`src/rtl/fp_mul_pipe.sv`:
```
// fp_mul_pipe: pipelined binary32 multiplier with flush-to-zero.
// Operands are captured at the input boundary, then unpacked/classified,
// multiplied, and finally normalized/rounded/packed into the output registers.
// Optional sticky overflow/underflow flags: define FP_MUL_STICKY_FLAGS_EN.
module fp_mul_pipe (
    input  logic        clk,
    input  logic        rst,
    input  logic        in_valid,
    input  logic [2:0]  r_mode,
    input  logic [31:0] fp_X,
    input  logic [31:0] fp_Y,
`ifdef FP_MUL_STICKY_FLAGS_EN
    input  logic        flag_clr,
    output logic        ovrf_sticky,
    output logic        udrf_sticky,
`endif
    output logic        out_valid,
    output logic [31:0] fp_Z,
    output logic        ovrf,
    output logic        udrf
);
    localparam logic [2:0] MODE_RTZ = 3'b001;
    localparam logic [2:0] MODE_RDN = 3'b010;
    localparam logic [2:0] MODE_RUP = 3'b011;
    localparam logic [2:0] MODE_RMM = 3'b100;

    // Input boundary registers
    logic        in_valid_q;
    logic [31:0] x_q, y_q;
    logic [2:0]  mode_q;

    // S1: unpacked operands and their classes (index 0 = X, 1 = Y)
    logic        s1_valid_q, s1_sx_q, s1_sy_q;
    logic [7:0]  s1_ex_q, s1_ey_q;
    logic [23:0] s1_mx_q, s1_my_q;
    logic [1:0]  s1_zero_q, s1_inf_q, s1_nan_q;
    logic [2:0]  s1_mode_q;

    // S2: raw product, provisional exponent, resolved special cases
    logic               s2_valid_q, s2_sign_q;
    logic signed [9:0]  s2_exp_q;
    logic [47:0]        s2_prod_q;
    logic               s2_nan_q, s2_inf_q, s2_zero_q;
    logic [2:0]         s2_mode_q;

    // S3: output registers
    logic        out_valid_q, ovrf_q, udrf_q;
    logic [31:0] fp_z_q;

    // Operand classification, identical for both operands
    logic [1:0][31:0] op_w;
    logic [1:0]       zero_d, inf_d, nan_d;
    assign op_w = {y_q, x_q};
    generate
        for (genvar gi = 0; gi < 2; gi++) begin : g_cls
            assign zero_d[gi] = (op_w[gi][30:23] == 8'h00);
            assign inf_d[gi]  = (op_w[gi][30:23] == 8'hFF) && (op_w[gi][22:0] == 23'd0);
            assign nan_d[gi]  = (op_w[gi][30:23] == 8'hFF) && (op_w[gi][22:0] != 23'd0);
        end
    endgenerate

    // S2 next-state: significand product, exponent sum and special-case priority
    logic [47:0]       s2_prod_d;
    logic signed [9:0] s2_exp_d;
    logic              s2_nan_d;
    assign s2_prod_d = {24'd0, s1_mx_q} * {24'd0, s1_my_q};
    assign s2_exp_d  = $signed({2'b00, s1_ex_q}) + $signed({2'b00, s1_ey_q}) - 10'sd127;
    assign s2_nan_d  = (|s1_nan_q) | (s1_inf_q[0] & s1_zero_q[1]) | (s1_inf_q[1] & s1_zero_q[0]);

    // S3 next-state: normalize, round, detect range errors, pack
    logic              hi, grd, rnd, stk, inc, to_inf;
    logic [23:0]       m_norm;
    logic [24:0]       m_rnd;
    logic [22:0]       frac;
    logic signed [9:0] e_norm, e_rnd;
    logic [31:0]       z_d;
    logic              ov_d, ud_d;

    // Rounding and result selection for the operation in S2
    always_comb begin
        hi     = s2_prod_q[47];
        m_norm = hi ? s2_prod_q[47:24] : s2_prod_q[46:23];
        grd    = hi ? s2_prod_q[23] : s2_prod_q[22];
        rnd    = hi ? s2_prod_q[22] : s2_prod_q[21];
        stk    = hi ? (|s2_prod_q[21:0]) : (|s2_prod_q[20:0]);
        e_norm = s2_exp_q + $signed({9'd0, hi});
        case (s2_mode_q)
            MODE_RTZ: begin inc = 1'b0;                           to_inf = 1'b0;        end
            MODE_RDN: begin inc = s2_sign_q & (grd | rnd | stk);  to_inf = s2_sign_q;   end
            MODE_RUP: begin inc = ~s2_sign_q & (grd | rnd | stk); to_inf = ~s2_sign_q;  end
            MODE_RMM: begin inc = grd;                            to_inf = 1'b1;        end
            default:  begin inc = grd & (rnd | stk | m_norm[0]);  to_inf = 1'b1;        end
        endcase
        m_rnd = {1'b0, m_norm} + {24'd0, inc};
        // A carry out of the significand leaves 1.000..., so the fraction is zero
        e_rnd = e_norm + $signed({9'd0, m_rnd[24]});
        frac  = m_rnd[24] ? m_rnd[23:1] : m_rnd[22:0];
        z_d   = {s2_sign_q, e_rnd[7:0], frac};
        ov_d  = 1'b0;
        ud_d  = 1'b0;
        if (s2_nan_q) begin
            z_d = 32'h7FC00000;
        end else if (s2_inf_q) begin
            z_d = {s2_sign_q, 8'hFF, 23'd0};
        end else if (s2_zero_q) begin
            z_d = {s2_sign_q, 31'd0};
        end else if (e_rnd >= 10'sd255) begin
            ov_d = 1'b1;
            z_d  = to_inf ? {s2_sign_q, 8'hFF, 23'd0} : {s2_sign_q, 31'h7F7FFFFF};
        end else if (e_rnd <= 10'sd0) begin
            ud_d = 1'b1;
            z_d  = {s2_sign_q, 31'd0};
        end
    end

    // Pipeline registers; outputs only update when a valid result arrives
    always_ff @(posedge clk or posedge rst) begin
        if (rst) begin
            in_valid_q  <= 1'b0;
            x_q         <= '0;
            y_q         <= '0;
            mode_q      <= '0;
            s1_valid_q  <= 1'b0;
            s1_sx_q     <= 1'b0;
            s1_sy_q     <= 1'b0;
            s1_ex_q     <= '0;
            s1_ey_q     <= '0;
            s1_mx_q     <= '0;
            s1_my_q     <= '0;
            s1_zero_q   <= '0;
            s1_inf_q    <= '0;
            s1_nan_q    <= '0;
            s1_mode_q   <= '0;
            s2_valid_q  <= 1'b0;
            s2_sign_q   <= 1'b0;
            s2_exp_q    <= '0;
            s2_prod_q   <= '0;
            s2_nan_q    <= 1'b0;
            s2_inf_q    <= 1'b0;
            s2_zero_q   <= 1'b0;
            s2_mode_q   <= '0;
            out_valid_q <= 1'b0;
            fp_z_q      <= '0;
            ovrf_q      <= 1'b0;
            udrf_q      <= 1'b0;
        end else begin
            in_valid_q  <= in_valid;
            x_q         <= fp_X;
            y_q         <= fp_Y;
            mode_q      <= r_mode;
            s1_valid_q  <= in_valid_q;
            s1_sx_q     <= x_q[31];
            s1_sy_q     <= y_q[31];
            s1_ex_q     <= x_q[30:23];
            s1_ey_q     <= y_q[30:23];
            s1_mx_q     <= {1'b1, x_q[22:0]};
            s1_my_q     <= {1'b1, y_q[22:0]};
            s1_zero_q   <= zero_d;
            s1_inf_q    <= inf_d;
            s1_nan_q    <= nan_d;
            s1_mode_q   <= mode_q;
            s2_valid_q  <= s1_valid_q;
            s2_sign_q   <= s1_sx_q ^ s1_sy_q;
            s2_exp_q    <= s2_exp_d;
            s2_prod_q   <= s2_prod_d;
            s2_nan_q    <= s2_nan_d;
            s2_inf_q    <= |s1_inf_q;
            s2_zero_q   <= |s1_zero_q;
            s2_mode_q   <= s1_mode_q;
            out_valid_q <= s2_valid_q;
            if (s2_valid_q) begin
                fp_z_q <= z_d;
                ovrf_q <= ov_d;
                udrf_q <= ud_d;
            end
        end
    end

    assign out_valid = out_valid_q;
    assign fp_Z      = fp_z_q;
    assign ovrf      = ovrf_q;
    assign udrf      = udrf_q;

`ifdef FP_MUL_STICKY_FLAGS_EN
    logic ovrf_sticky_q, udrf_sticky_q;

    // Sticky flags: a new flagged result outranks a simultaneous clear
    always_ff @(posedge clk or posedge rst) begin
        if (rst) begin
            ovrf_sticky_q <= 1'b0;
            udrf_sticky_q <= 1'b0;
        end else begin
            if (s2_valid_q && ov_d)
                ovrf_sticky_q <= 1'b1;
            else if (flag_clr)
                ovrf_sticky_q <= 1'b0;
            if (s2_valid_q && ud_d)
                udrf_sticky_q <= 1'b1;
            else if (flag_clr)
                udrf_sticky_q <= 1'b0;
        end
    end

    assign ovrf_sticky = ovrf_sticky_q;
    assign udrf_sticky = udrf_sticky_q;
`endif
endmodule

```
`config.mk`:
```
export PLATFORM = asap7
export DESIGN_NAME = fp_mul_pipe
export DESIGN_NICKNAME = d
export VERILOG_FILES = /design/src/rtl/fp_mul_pipe.sv
export SDC_FILE = /design/constraint.sdc
export NUM_CORES = 2
export LEC_CHECK = 0
export ABC_AREA = 1
export CORE_MARGIN = 2
export CORE_UTILIZATION = 38
export CORNER = TC
export DETAILED_ROUTE_END_ITERATION = 10
export DONT_BUFFER_PORTS = 1
export SYNTH_ARGS = -nofsm -noshare
export SYNTH_HDL_FRONTEND = slang
export SYNTH_SLANG_ARGS = --single-unit
```
`constraint.sdc`:
```
# times in ps, capacitances in fF
create_clock -name clk -period 1720 [get_ports clk]
set_clock_uncertainty 15 [all_clocks]
set_input_delay 344 -clock clk [delete_from_list [all_inputs] [get_ports clk]]
set_output_delay 344 -clock clk [all_outputs]
set_load 1 [all_outputs]
```
==> results by group <==
Clock network
  • Skew-Pair Late Insertion Delay: between 90 and 100 ps
  • Clk sinks: 244
  • CTS clk-pin slew, worst paths: 17 ps
  • CTS Buffer Depth: 3
  • # resized after CTS: 0
  • Hold buffer count at CTS: 0
  • Root Driver: BUFx8
  • CTS Buf Count: 15
  • TritonCTS clock tree: built
  • Clock H-tree levels: 1
  • Post-CTS setup buffer count: 0

Cells and area
  • Most frequent cells in the layout: INVx1 (1054), NOR2x1 (648), FAx1 (476)
  • # diodes: 0
  • Final #Nets: 4193
  • Final core utilization: 0.401
  • Layout Cells excl Fill: between 3000 and 4000
  • Area Growth Syn to Fin: 4.65%
  • Commonest non-fill, non-tap cell in the layout: INVx1
  • Share of cells above drive strength 1: 0.137

Logic synthesis
  • Ys async rst share: 1.00
  • Synth top area cells: FAx1 (24%), DFFASRHQNx1 (23%), NOR2x1 (14%), INVx1 (11%), XOR2x2 (7.7%)
  • Cell taking the most area after synthesis: FAx1
  • Syn Inst Count: between 3000 and 4000
  • Seq/Total Area, Yosys: 0.226
  • Post-synthesis cell area: between 400 and 500 µm²
  • Area share of the largest cell type after synthesis: 0.237
  • Mean Syn Cell Area: 0.118 µm²
  • Main synth FF type: DFFASRHQNx1
  • Yosys synthesis warning count: 1
  • Synth unique cells: between 40 and 50
  • Yosys reg bits: between 200 and 250

Placement
  • I/O Buffers: 0
  • Post-Place Cells: roughly 3900
  • Gpl congestion: ~0.60
  • Hpwl dp: about 6700 µm

Flow run
  • Max cap viols: 0

Floorplan
  • Row cnt: ~120
  • I/O pin count: about 110
  • Die height: ~37 µm
  • Die ar.: around 1400 µm²
  • Initial core utilization: 0.383
  • Die Span X: about 37 µm
  • CORE AREA: 1070 µm²

Timing
  • Final setup violation count: 0
  • Setup TNS: 0 ps
  • RSZ-0062 raised after global routing: false
  • Post-layout min period: between 900 and 1000 ps
  • Slew headroom: 0.169
  • Final worst path period share: 0.580
  • Max-slew violations: 0
  • Final hold vios: 0
  • Slew @ Worst Pin: between 200 and 300 ps
  • Upper clock frequency limit: ~1000 MHz

Run status
  • Outcome: completed

Drt
  • DR WL/cell: ~2.0 µm
  • First-pass detailed-route iteration total: 6
  • Post-DR vias/cell: ~6.3
  • Post-Route WL: between 8000 and 9000 µm
  • Residual DRC: 0
  • Iter 0 DRT Violations: 740
  • Total number of vias: between 20000 and 30000
  • Post-route ant nets: 0

GRT
  • GRT overflow: 0
  • Number of global-route vias before repair: between 20000 and 25000
  • Global-route wire length before repair: 13100 µm
  • All-Layer GR Usage: 0.0741
  • Largest net degree at the start of global routing: 86

Worst setup path
  • Crit. End Element: flip-flop
  • R2r startpoint: s1_mx_q[18]
  • Crit Path Category: flip-flop to flip-flop
  • Worst EP arrival: between 1000 and 1500 ps
  • Setup crit start kind: flip-flop
  • Worst-path maximum fanout: 12
  • R2r setup slk: approximately 720 ps
  • CP Launch Point: s1_mx_q[18]
  • Worst endpoint required time: ~1800 ps

Hold path
  • Hold WC Path Type: flip-flop to flip-flop
  • Hold wc startpoint: s1_mode_q[1]
## metrics by stage
| step | cell area [µm²] | hold slack [ps] | worst slack (ps) |
|---|---|---|---|
| final | 429 | 26.1 | 723 |
| after CTS | 429 | 26.0 | 719 |
| after floorplan | 421 | 31.6 | 689 |
| after detailed placement | 423 | 32.3 | 731 |
| after global placement | 423 | 31.9 | 744 |
| after global routing | 429 | 25.3 | 667 |
## layer usage
metal,up-vias,GRT usage,wire (µm)
M1,8877,-,-
M2,14600,0.184,3050
M3,1425,0.147,3900
M4,116,0.0217,920
M5,2,0.0106,192
M6,2,0,0
M7,-,0,0
## synthesized netlist by cell type (12+ instances only)
cell type and n:
INVx1 1055, NOR2x1 648, FAx1 476, DFFASRHQNx1 244, XOR2x2 196, AND2x2 151, BUFx2 136, NAND2x1 118
AO21x1 92, AOI21x1 82, OAI21x1 58, AND3x1 36, XNOR2x2 26, NAND3x1 19, AO32x1 14, OA21x2 14
OAI22x1 12, OR2x2 12
## critical path: stages, from the launching register on
cell         delay, ps
DFFASRHQNx1        123
BUFx3               57
INVx1               30
NAND2x1             27
FAx1                71
FAx1                56
INVx1               21
FAx1                43
INVx1               19
FAx1                46
INVx1               22
FAx1                42
INVx1               20
FAx1                56
INVx1               19
FAx1                69
XOR2x2              55
AND2x2              25
AND2x2              21
AO221x1             27
AOI21x1             14
INVx1               17
AOI21x1             14
OA21x2              26
XOR2x2              32
## area by class of cell
class,count,area [µm²]
Fill cell,5577,642
Multi-Input combinational cell,2030,260
Tie cell,245,10.7
Clock buffer,18,4.83
Tap cell,303,8.84
Clock inverter,8,1.22
Inverter,1060,46.6
Timing Repair Buffer,51,4.52
Sequential cell,244,92.5
## state kept, by name (all words and copies together) (netlist names), 2 cells and up
register,count
s1_my_q,23
fp_Z,32
mode_q,3
s2_exp_q,10
s1_nan_q,2
s2_mode_q,3
x_q,32
s1_ex_q,8
s2_prod_q,48
y_q,32
s1_mx_q,24
s1_zero_q,2
s1_ey_q,8
s1_mode_q,3
s1_inf_q,2
## cell families after synthesis
logic type,count (synthesis),synth area share
AO/OA/AOI/OAI,295,0.0793
XOR/XNOR,223,0.0873
adder cells (fa/ha/maj),477,0.237
buffers and inverters,1205,0.140
flip-flops,244,0.226
other,1,0.000107
AND/OR/NAND/NOR,1035,0.230
## worst paths after layout
| check | to | cells after the start |
|---|---|---|
| max | s2_prod_q[43] | 24 |
| max in group asynchronous | s1_mx_q[23] | 2 |
| min in group asynchronous | s2_prod_q[8] | 1 |
| min reg2reg | s2_mode_q[1] | 1 |
| min | s2_mode_q[1] | 1 |
| max reg2reg | s2_prod_q[43] | 24 |
Power is left out: the tool's default activity adds up to more than one toggle a clock period on the data nets, which glitch-free logic cannot reach.
